[config.mk]
export PLATFORM = ihp-sg13g2
export DESIGN_NAME = piso_arbiter
export DESIGN_NICKNAME = d
export VERILOG_FILES = /design/src/rtl/piso_pkg.sv /design/src/rtl/piso_shifter.sv /design/src/rtl/piso_arbiter.sv
export SDC_FILE = /design/constraint.sdc
export NUM_CORES = 1
export LEC_CHECK = 0
export BUFFER_PORTS_ARGS = -buffer_cell sg13g2_buf_2
export CAP_MARGIN = 25
export CORE_AREA = 18 18 83 86
export CTS_CLUSTER_DIAMETER = 50
export CTS_CLUSTER_SIZE = 4
export DETAILED_ROUTE_END_ITERATION = 8
export DIE_AREA = 0 0 101 104
export GPL_TIMING_DRIVEN = 0
export PLACE_DENSITY_LB_ADDON = 0.1
export SETUP_SLACK_MARGIN = 0.1
export SYNTH_ARGS = -nofsm -noshare
export SYNTH_HDL_FRONTEND = slang
export SYNTH_SLANG_ARGS = --single-unit
[constraint.sdc]
create_clock -name clk -period 1 [get_ports clk]
set_clock_uncertainty 0.1 [all_clocks]
set_input_delay 0.2 -clock clk [delete_from_list [all_inputs] [get_ports clk]]
set_output_delay 0.2 -clock clk [all_outputs]
set_load 0.05 [all_outputs]
[src/rtl/piso_pkg.sv]
// Shared types for the two-requester PISO arbiter: FSM states and requester ids.
package piso_pkg;

    typedef enum logic {
        IDLE  = 1'b0,
        SHIFT = 1'b1
    } state_t;

    localparam logic REQ0 = 1'b0;
    localparam logic REQ1 = 1'b1;

endpackage

[src/rtl/piso_shifter.sv]
// Right-shifting parallel-in/serial-out register with zero fill, LSB out first.
module piso_shifter
    import piso_pkg::*;
#(
    parameter int WIDTH = 4
) (
    input  logic             clk,
    input  logic             reset,
    input  logic             load,
    input  logic             shift_en,
    input  logic [WIDTH-1:0] din,
    output logic             sout
);

    logic [WIDTH-1:0] shreg_q, shreg_d;

    always_comb begin
        shreg_d = shreg_q;
        if (load)
            shreg_d = din;
        else if (shift_en)
            shreg_d = {1'b0, shreg_q[WIDTH-1:1]};
    end

    always_ff @(posedge clk) begin
        if (!reset)
            shreg_q <= '0;
        else
            shreg_q <= shreg_d;
    end

    assign sout = shreg_q[0];

endmodule

[src/rtl/piso_arbiter.sv]
// Round-robin arbiter between two requesters feeding one serialiser.
// Define PISO_ARBITER_PARITY_EN to append an even-parity bit to every frame.
module piso_arbiter
    import piso_pkg::*;
#(
    parameter int W = 4
) (
    input  logic         clk,
    input  logic         reset,
    input  logic         req0_valid,
    input  logic [W-1:0] req0_data,
    output logic         req0_ready,
    input  logic         req1_valid,
    input  logic [W-1:0] req1_data,
    output logic         req1_ready,
    output logic         sout,
    output logic         sout_valid,
    output logic         grant_id,
    output logic         busy,
    output logic         frame_done
);

`ifdef PISO_ARBITER_PARITY_EN
    localparam int FL = W + 1;
`else
    localparam int FL = W;
`endif
    localparam int CW = $clog2(W + 1);
    localparam logic [CW-1:0] LAST = CW'(FL - 1);
    localparam logic [CW-1:0] PENULT = CW'(FL - 2);

    state_t        state_q, state_d;
    logic [CW-1:0] cnt_q, cnt_d;
    logic          rr_q, rr_d;
    logic          grant_q, grant_d;
    logic          sout_valid_q, sout_valid_d;
    logic          busy_q, busy_d;
    logic          frame_done_q, frame_done_d;

    logic          gnt0, gnt1, idle_ok, hs, sel_id, shift_out;
    logic [W-1:0]  sel_data;
    logic [FL-1:0] load_word;

    // On contention the round-robin pointer breaks the tie.
    assign gnt0     = req0_valid & (~req1_valid | (rr_q == REQ0));
    assign gnt1     = req1_valid & (~req0_valid | (rr_q == REQ1));
    assign idle_ok  = (state_q == IDLE) & reset;
    assign req0_ready = idle_ok & gnt0;
    assign req1_ready = idle_ok & gnt1;
    assign hs       = req0_ready | req1_ready;
    assign sel_id   = gnt1 ? REQ1 : REQ0;
    assign sel_data = gnt1 ? req1_data : req0_data;

`ifdef PISO_ARBITER_PARITY_EN
    assign load_word = {^sel_data, sel_data};
`else
    assign load_word = sel_data;
`endif

    always_comb begin
        state_d      = state_q;
        cnt_d        = cnt_q;
        rr_d         = rr_q;
        grant_d      = grant_q;
        sout_valid_d = sout_valid_q;
        busy_d       = busy_q;
        frame_done_d = 1'b0;
        case (state_q)
            IDLE: begin
                if (hs) begin
                    state_d      = SHIFT;
                    grant_d      = sel_id;
                    cnt_d        = '0;
                    sout_valid_d = 1'b1;
                    busy_d       = 1'b1;
                end
            end
            SHIFT: begin
                // frame_done is registered, so raise it one bit early.
                frame_done_d = (cnt_q == PENULT);
                if (cnt_q == LAST) begin
                    state_d      = IDLE;
                    rr_d         = ~grant_q;
                    sout_valid_d = 1'b0;
                    busy_d       = 1'b0;
                end else begin
                    cnt_d = cnt_q + 1'b1;
                end
            end
            default: state_d = IDLE;
        endcase
    end

    always_ff @(posedge clk) begin
        if (!reset) begin
            state_q      <= IDLE;
            cnt_q        <= '0;
            rr_q         <= REQ0;
            grant_q      <= REQ0;
            sout_valid_q <= 1'b0;
            busy_q       <= 1'b0;
            frame_done_q <= 1'b0;
        end else begin
            state_q      <= state_d;
            cnt_q        <= cnt_d;
            rr_q         <= rr_d;
            grant_q      <= grant_d;
            sout_valid_q <= sout_valid_d;
            busy_q       <= busy_d;
            frame_done_q <= frame_done_d;
        end
    end

    piso_shifter #(.WIDTH(FL)) u_shifter (
        .clk      (clk),
        .reset    (reset),
        .load     (hs),
        .shift_en (state_q == SHIFT),
        .din      (load_word),
        .sout     (shift_out)
    );

    assign sout       = shift_out & sout_valid_q;
    assign sout_valid = sout_valid_q;
    assign busy       = busy_q;
    assign frame_done = frame_done_q;
    assign grant_id   = grant_q;

endmodule

==> impl_metrics.py, run 1 <==
metrics = {
    "pwr": {
        "internal-power_uw": 838,
        "ir_drop_mv": 4.14,
        "switchingPower_uw": 221,
        "p_leak_nw": 155,
        "pwr_density_cell_mw_per_mm2": 604,
        "clockPowerShare_pct": 15.7,
        "power_frac_seq_pct": 65.1,
        "pwr-share-comb_pct": 19.2,
        "switching_share_pct": 20.8,
    },
    "die": {
        "taps": 0,
        "coreArea_sq_mm": 0.00413,
        "initial_utilization_pct": 29.6,
        "io_pins": 19,
        "die_y_um": 104,
        "dieWidth_um": 101,
        "dieArea_sq_mm": 0.0105,
        "row_count": 17,
    },
    "grt": {
        "grt_overflow": 0,
        "grtUsageTotal_pct": 3.68,
        "antenna_found_initial": 0,
        "grt_max_degree": 9,
        "grt_pass1_wl_um": 4230,
        "grt_pass1_vias": 703,
    },
    "finish": {
        "drive_gt1_share_pct": 33.3,
        "utilization_pct": 42.4,
        "layout_commonest_cell": "buf_2",
        "nets": 134,
        "n_antenna_cell": 0,
        "fin_cells": 120,
        "mostFrequentLayoutCells": "buf_2, tiehi, buf_1, dfrbpq_1, o21ai_1",
        "syn2layout_area_growth_pct": 43.1,
        "num-fill-cells": 283,
    },
    "routing": {
        "drcViolationCount": 0,
        "avgViaCountPerCell": 5.30,
        "via_count": 636,
        "drtIter0Drc": 34,
        "drt-total-wl_um": 2670,
        "dr.pass1.iters": 4,
        "ant_nets": 0,
        "post_drt_wl_per_cell_um": 22.3,
    },
    "worst_setup_path": {
        "crit_type": "flop to output pin",
        "end_kind": "output pin",
        "worstPathCellList": "nand2b_2, nor3_2, buf_8",
        "cp-start-kind": "flop",
        "crit_fanout": 4,
        "cp.arrival_ns": 0.77,
        "cp_slowest_stage_delay_ns": 0.20,
        "crit_slowest_cell": "dfrbpq_2",
        "required_ns": 0.70,
    },
    "clock_network": {
        "cts_buffers": 3,
        "clock-root-buffer": "buf_2",
        "path_clk_slew_ns": 0.08,
        "clockBufferDepth": 2,
        "cts_tree": "built",
        "clk_latency_ns": 0.17,
        "htreeDepth": 1,
        "clock-sinks": 12,
    },
    "timing": {
        "post-route-min-period_ns": 1.07,
        "final_hold_viol_count": 0,
        "max_freq_mhz": 937,
        "period_share_pct": 107,
        "tightest_slew_ns": 0.157,
        "slew_viol_final": 0,
        "relSlewSlack_pct": 93.7,
        "setup_viol": 4,
        "rsz0062_at_grt": "yes",
        "timing.hold.ws_ns": 0.100,
        "finalWorstSetupSlack_ns": -0.0669,
        "drv_fanout": 0,
    },
    "logic_synthesis": {
        "postSynthAreaPerCell_sq_um": 16.6,
        "ys_seq_elements": 12,
        "postSynthCellCount": 74,
        "synth.distinct_cells": 21,
        "ys_warn_count": 1,
        "synth-seq-area-share_pct": 48.0,
        "synthesis.area_sq_mm": 0.00122,
    },
    "placement": {
        "place_hpwl_um": 1960,
        "place_inst": 105,
        "dp_slack_ns": -0.224,
        "io_buffers": 17,
        "gp_congestion": 0.486,
    },
    "outcome": {
        "violations": "setup timing",
        "status": "complete, but fails checks",
    },
    "job": {
        "drv_cap": 0,
    },
    "min_path": {
        "hold_path.class": "input port to flop",
    },
}
cells by family after synthesis:
group / count (synthesis) / synth area share [%]
and+or+nand+nor: 31 / 24.6
AOI/OAI and AO/OA: 22 / 20.4
DFF: 12 / 48.0
buffers and inverters: 7 / 4.89
muxes: 1 / 1.48
other: 1 / 0.593
synthesized netlist by cell type:
cell | instances | area share [%]
dfrbpq_1 | 12 | 48
o21ai_1 | 9 | 6.7
a221oi_1 | 8 | 9.5
and2_1 | 8 | 5.9
nand2b_1 | 5 | 3.7
inv_1 | 4 | 1.8
nor3_1 | 4 | 3.0
a21oi_1 | 3 | 2.2
nand2_1 | 3 | 1.8
a21o_1 | 2 | 2.1
and4_2 | 2 | 2.7
buf_1 | 2 | 1.2
nand2b_2 | 2 | 2.4
nand3_1 | 2 | 1.5
nor2_1 | 2 | 1.2
buf_8 | 1 | 1.9
mux2_1 | 1 | 1.5
nand4_1 | 1 | 0.89
nor2b_1 | 1 | 0.74
or2_2 | 1 | 0.89
tiehi | 1 | 0.59
repair_timing:
action,4_1_cts,5_1_grt
setup buffers,9,3
setup endpoints to repair,16,16
hold buffers,0,0
gates resized for setup,16,7
pin swaps,4,7
cloned,0,0
routing by layer:
metal   GRT usage, %  vias to the layer above  routed length, um  share of wire (%)
Metal5             0                        -                  0                  0
Metal4             0                        0                 56                2.1
Metal3          6.09                        8               1250                 47
Metal2          9.07                      267               1370                 51
Metal1             -                      361                  -                  -
area by class of cell:
class | count | area (sq um) | share of cell area [%]
multi-input cells | 54 | 597 | 34.1
repair buffers | 32 | 361 | 20.6
clock buffers | 3 | 27.2 | 1.55
inverters | 4 | 21.8 | 1.24
plain buffers | 3 | 67.1 | 3.83
tie cells | 12 | 87.1 | 4.97
flip-flops and latches | 12 | 591 | 33.7
critical path: cells and delay by family (launching register included):
| family | cells | cell delay (ns) |
|---|---|---|
| buf+inv | 1 | 0.12 |
| flops | 1 | 0.20 |
| simple gates | 2 | 0.28 |
metrics by stage:
stage | cell area (sq um) | total power, mW | TNS, ns
detailed placement | 1520 | 0.859 | -1.38
floorplan | 1340 | 0.807 | 0
CTS | 1690 | 1.04 | -0.114
finish | 1750 | 1.06 | -0.153
global route | 1750 | 1.10 | -0.568
global placement | 1500 | 0.855 | -0.0615
sequential cells by signal (all words and copies together) (netlist names):
name               flops
grant_id               1
busy                   1
rr_q                   1
cnt_q                  3
u_shifter.shreg_q      4
state_q                1
frame_done             1
power by group through the flow:
stage	Sequential (mW)	Clock [mW]	Combinational (mW)
floorplan	0.710	0	0.0969
global placement	0.702	0	0.153
detailed placement	0.703	0	0.157
CTS	0.689	0.171	0.184
global route	0.689	0.192	0.222
finish	0.689	0.166	0.204
final timing paths:
check,from,slack (ns),cells past startpoint,to
setup / recovery,state_q$_SDFF_PN0_,-0.07,3,req1_ready
hold / removal,reset,0.10,2,cnt_q[2]$_SDFFE_PN0P_
setup reg to reg,state_q$_SDFF_PN0_,-0.03,6,rr_q$_SDFFE_PN0P_
hold reg to reg,u_shifter.shreg_q[3]$_SDFFE_PN0P_,0.23,2,u_shifter.shreg_q[3]$_SDFFE_PN0P_
No activity file was read; power rests on OpenSTA's default activity.
==> run 2, diff against run 1 <==
Settings changed: ABC_AREA set to 1, CORE_AREA 18 18 83 86 to 18 18 82 85, DIE_AREA 0 0 101 104 to 0 0 100 103.
==> impl_metrics.py, run 2 <==
metrics = {
    "routing": {
        "drt-total-wl_um": 2310,
        "via_count": 625,
        "metal3_length_um": 1030,
        "dr.pass1.iters": 5,
        "avgViaCountPerCell": 4.70,
        "drcViolationCount": 0,
        "metal4WireLength_um": 27,
        "post_drt_wl_per_cell_um": 17.4,
        "wl_metal2_um": 1260,
        "drtIter0Drc": 24,
        "ant_nets": 0,
    },
    "finish": {
        "design_area_sq_mm": 0.00169,
        "layout_commonest_cell": "buf_2",
        "utilization_pct": 41.6,
        "fin_cells": 133,
        "drive_gt1_share_pct": 36.8,
        "reg.largest.list": "u_shifter.shreg_q: 4 flops, cnt_q: 3 flops",
        "n_antenna_cell": 0,
        "mostFrequentLayoutCells": "buf_2, nand2_1, tiehi, buf_1, dfrbpq_1",
        "syn2layout_area_growth_pct": 45.7,
        "num-fill-cells": 271,
        "regMostFlops": "u_shifter.shreg_q",
        "largest_reg_flops": 4,
        "nets": 146,
    },
    "logic_synthesis": {
        "synthSimpleGateAreaFrac_pct": 31.4,
        "postSynthAreaPerCell_sq_um": 13.8,
        "synth_area_leaders": "dfrbpq_1, nand2_1, a21oi_1",
        "ys_warn_count": 1,
        "postSynthCellCount": 84,
        "ys_seq_elements": 12,
        "synth-seq-area-share_pct": 50.5,
        "synth_commonest_cells": "nand2_1, dfrbpq_1, inv_1",
        "synth_comb_area_leader": "simple AND/OR/NAND/NOR gates",
        "yosysMostFrequentCell": "nand2_1",
        "synth_flop_cell": "dfrbpq_1",
        "synth_mux_area_share_pct": 0,
        "synth.distinct_cells": 16,
        "synth_compound_area_share_pct": 10.1,
        "synth_top_area_share_pct": 50.5,
        "synthesis.area_sq_mm": 0.00116,
        "yosys.area.top_type": "dfrbpq_1",
        "synthXorXnorAreaFrac_pct": 0,
    },
    "clock_network": {
        "cts_tree": "built",
        "clock-root-buffer": "buf_2",
        "path_clk_slew_ns": 0.06,
        "clock-sinks": 12,
        "clk_latency_ns": 0.17,
        "htreeDepth": 1,
        "cts_buffers": 3,
        "clockBufferDepth": 2,
    },
    "placement": {
        "place_hpwl_um": 1690,
        "gp_congestion": 0.475,
        "place_inst": 113,
        "io_buffers": 18,
        "dpl_cell_area_sq_mm": 0.00142,
        "dp_slack_ns": -0.188,
    },
    "die": {
        "coreArea_sq_mm": 0.00407,
        "row_count": 17,
        "dieArea_sq_mm": 0.0103,
        "io_pins": 19,
        "die_y_um": 103,
        "initial_utilization_pct": 28.6,
        "taps": 0,
        "dieWidth_um": 100,
    },
    "timing": {
        "period_share_pct": 104,
        "tns_ns": -0.0633,
        "finalWorstSetupSlack_ns": -0.0353,
        "post-route-min-period_ns": 1.04,
        "tightest_slew_ns": 0.121,
        "slew_viol_final": 0,
        "max_freq_mhz": 966,
        "timing.hold.ws_ns": 0.149,
        "setup_viol": 4,
        "relSlewSlack_pct": 95.2,
        "rsz0062_at_grt": "yes",
        "drv_fanout": 0,
        "final_hold_viol_count": 0,
    },
    "worst_setup_path": {
        "cp.arrival_ns": 0.74,
        "crit_slowest_cell": "dfrbpq_2",
        "cp_slowest_stage_delay_ns": 0.21,
        "path_depth": 5,
        "crit_family": "buffers and inverters",
        "critPathBufInv": 3,
        "r2r_cells": 8,
        "worstPathCellList": "nor2_2, buf_2, nand2_2, inv_2, buf_8",
        "crit_fanout": 3,
        "end_kind": "output pin",
        "required_ns": 0.70,
        "crit_type": "flop to output pin",
        "cp-start-kind": "flop",
    },
    "grt": {
        "grt_overflow": 0,
        "grtUsageTotal_pct": 3.40,
        "grt_pass1_wl_um": 3820,
        "antenna_found_initial": 0,
        "grt_pass1_vias": 661,
        "grt_max_degree": 9,
    },
    "pwr": {
        "p_total_mw": 1.04,
        "pwr_density_cell_mw_per_mm2": 616,
        "p_leak_nw": 155,
        "ir_drop_mv": 3.35,
    },
    "job": {
        "drv_cap": 0,
    },
    "min_path": {
        "min_path_cells": 3,
        "hold_path.class": "input port to flop",
    },
    "outcome": {
        "status": "complete, but fails checks",
        "violations": "setup timing",
    },
}
-- run 2: changes by cell type in the layout (fill, tap and decap cells not counted), moves of 4 or more --
cell and delta:
a221oi_1 -8, and2_1 -8, inv_1 +4, nand2_1 +14
nand2_2 +8, nand2b_1 -5, nand3_1 +5
-- run 2: layer usage --
layer / vias to the layer above / GRT usage, % / part of all wire, %
Metal3: 7 / 5.75 / 44
Metal5: - / 0 / 0
Metal4: 0 / 0 / 1.2
Metal2: 257 / 8.06 / 54
Metal1: 361 / - / -
-- run 2: power breakdown --
part           internal, mW  switching, mW  total (mW)
clock network        0.0712         0.0973       0.169
logic                0.0782          0.104       0.183
registers             0.680         0.0127       0.693
-- run 2: cell type report --
type	count	area, sq um	area share (%)
timing repair buffer	34	361	21.3
inverter	13	94.3	5.57
sequential	12	591	34.9
clock buffer	4	34.5	2.03
multi-input combinational	57	519	30.6
tie	12	87.1	5.14
buffer	1	7.26	0.428
-- run 2: tightest hold or removal path: stages --
cell and delay [ns]:
buf_2 0.11, inv_8 0.05, a21oi_2 0.03
-- run 2: cells by family (layout without fill, tap and decap cells) --
logic type | Yosys count | count (layout)
buffers and inverters | 14 | 52
and+or+nand+nor | 44 | 44
AOI/OAI and AO/OA | 13 | 13
DFF | 12 | 12
other | 1 | 12
-- run 2: worst paths after layout --
check	from	to	slack (ns)
worst min-delay path	reset	busy$_SDFFE_PN0P_	0.15
worst max-delay path	state_q$_SDFF_PN0_	req1_ready	-0.04
worst min register to register	cnt_q[2]$_SDFFE_PN0P_	cnt_q[2]$_SDFFE_PN0P_	0.19
worst max register to register	state_q$_SDFF_PN0_	cnt_q[1]$_SDFFE_PN0P_	-0.01
-- run 2: what timing repair did --
action,in CTS,in global routing
setup buffers,9,7
pin swaps,8,9
resized for setup,17,6
hold buffers,0,0
setup endpoints to repair,13,14
==> run 3, diff against run 2 <==
Clock period 1 ns to 1.1 ns, I/O delays scaled along.
==> impl_metrics.py, run 3 (synthesis results as in run 2) <==
metrics = {
    "grt": {
        "grtUsageTotal_pct": 3.41,
        "metal2_usage_pct": 8.20,
        "antenna_found_initial": 0,
        "grt_max_degree": 9,
        "grt_pass1_wl_um": 3780,
        "top_usage_layer": "Metal2",
        "grt_pass1_vias": 679,
        "use_metal3_pct": 5.67,
        "grt_overflow": 0,
        "grt_use_metal4_pct": 0,
    },
    "timing": {
        "drv_fanout": 0,
        "slew_viol_final": 0,
        "finalWorstSetupSlack_ns": 0.0159,
        "timing.hold.ws_ns": 0.131,
        "post-route-min-period_ns": 1.08,
        "tightest_slew_ns": 0.126,
        "rsz0062_at_grt": "yes",
        "final_hold_viol_count": 0,
        "setup_viol": 0,
        "relSlewSlack_pct": 95.0,
        "period_share_pct": 98.6,
        "max_freq_mhz": 922,
    },
    "routing": {
        "via_count": 621,
        "post_drt_wl_per_cell_um": 17.2,
        "ant_nets": 0,
        "dr.pass1.iters": 4,
        "drtIter0Drc": 33,
        "drt-total-wl_um": 2230,
        "avgViaCountPerCell": 4.78,
        "drcViolationCount": 0,
    },
    "worst_setup_path": {
        "worstPathCellList": "buf_4, inv_4, nor2_2, buf_1, buf_1, buf_1, buf_1, buf_1, buf_1, buf_1, nand3_1, nand2_1",
        "crit_fanout": 8,
        "crit_slowest_cell": "nor2_2",
        "cp-start-kind": "input port",
        "end_kind": "flop",
        "cpMostUsedCell": "buf_1",
        "crit_type": "input port to flop",
        "crit_family": "buffers and inverters",
        "critPathBufInv": 9,
        "required_ns": 1.06,
        "cp_slowest_stage_delay_ns": 0.10,
        "cp.arrival_ns": 1.04,
    },
    "pwr": {
        "pwr_density_cell_mw_per_mm2": 567,
        "switching_share_pct": 20.8,
        "internal-power_uw": 738,
        "clockPowerShare_pct": 15.1,
        "p_leak_nw": 158,
        "power_frac_seq_pct": 67.6,
        "ir_drop_mv": 1.93,
        "switchingPower_uw": 194,
        "pwr-share-comb_pct": 17.3,
    },
    "clock_network": {
        "clockBufferDepth": 2,
        "cts_tree": "built",
        "clk_latency_ns": 0.17,
        "clock-sinks": 12,
        "htreeDepth": 1,
        "hold_buffers": 0,
        "clock-root-buffer": "buf_2",
        "cts_buffers": 3,
        "path_clk_slew_ns": 0.07,
    },
    "finish": {
        "reg.largest.list": "u_shifter.shreg_q: 4 flops, cnt_q: 3 flops",
        "regMostFlops": "u_shifter.shreg_q",
        "layout_commonest_cell": "buf_2",
        "mostFrequentLayoutCells": "buf_2, nand2_1, buf_1, tiehi",
        "syn2layout_area_growth_pct": 41.5,
        "utilization_pct": 40.4,
        "nets": 144,
        "n_antenna_cell": 0,
        "largest_reg_flops": 4,
        "drive_gt1_share_pct": 38.5,
    },
    "die": {
        "dieWidth_um": 100,
        "coreArea_sq_mm": 0.00407,
        "initial_utilization_pct": 28.6,
        "row_count": 17,
        "die_y_um": 103,
        "taps": 0,
        "io_pins": 19,
        "dieArea_sq_mm": 0.0103,
    },
    "placement": {
        "dp_slack_ns": -0.106,
        "gp_congestion": 0.489,
        "io_buffers": 18,
        "place_hpwl_um": 1700,
    },
    "job": {
        "drv_cap": 0,
    },
    "min_path": {
        "hold_path.class": "input port to flop",
    },
    "outcome": {
        "status": "finished, final reports clean",
    },
}
[run 3: final cells by class]
| cell class | count | area (sq um) |
|---|---|---|
| Clock buffer | 3 | 27.2 |
| Sequential cell | 12 | 591 |
| Tie cell | 12 | 87.1 |
| Timing Repair Buffer | 32 | 305 |
| Inverter | 13 | 85.3 |
| Multi-Input combinational cell | 57 | 543 |
| Buffer | 1 | 7.26 |
| Fill cell | 272 | 2430 |
[run 3: path summary, 6_finish.rpt]
kind / end / slack (ns) / depth (start not counted) / startpoint
max: u_shifter.shreg_q[2]$_SDFFE_PN0P_ / 0.02 / 12 / reset
min: rr_q$_SDFFE_PN0P_ / 0.13 / 3 / reset
max reg2reg: u_shifter.shreg_q[2]$_SDFFE_PN0P_ / 0.02 / 10 / state_q$_SDFF_PN0_
min reg2reg: cnt_q[2]$_SDFFE_PN0P_ / 0.18 / 2 / cnt_q[2]$_SDFFE_PN0P_
[run 3: per-layer routing]
metal	wire length (um)	vias to the layer above
Metal1	-	356
Metal2	1170	261
Metal3	1040	4
Metal4	18	0
Metal5	0	-
[run 3: tightest hold or removal path, delay by kind of cell]
family	cells	cell delay, ns
AOI/OAI and AO/OA	2	0.07
buffers and inverters	1	0.08
[run 3: power groups by stage]
stage	clock (mW)	sequential [mW]	combinational, mW
global placement	0	0.643	0.120
global route	0.167	0.631	0.180
CTS	0.148	0.630	0.154
detailed placement	0	0.643	0.120
finish	0.141	0.630	0.161
floorplan	0	0.649	0.0719
[run 3: timing repair]
action / in CTS / in global routing
gates cloned: 0 / 0
hold endpoints to repair: 0 / 0
pin swaps: 12 / 6
endpoints found under the setup margin: 12 / 13
resized for setup: 19 / 7
setup buffers: 14 / 0
[run 3: per-stage QoR]
| stage | TNS [ns] | total power, mW | cell area, sq um | cells |
|---|---|---|---|---|
| 3_3_place_gp | -0.786 | 0.763 | 1410 | 113 |
| 5_1_grt | -0.244 | 0.979 | 1650 | 130 |
| 6_report | 0 | 0.932 | 1650 | 130 |
| 3_5_place_dp | -0.773 | 0.763 | 1410 | 113 |
| 2_1_floorplan | 0 | 0.721 | 1240 | 95 |
| 4_1_cts | 0 | 0.932 | 1620 | 130 |
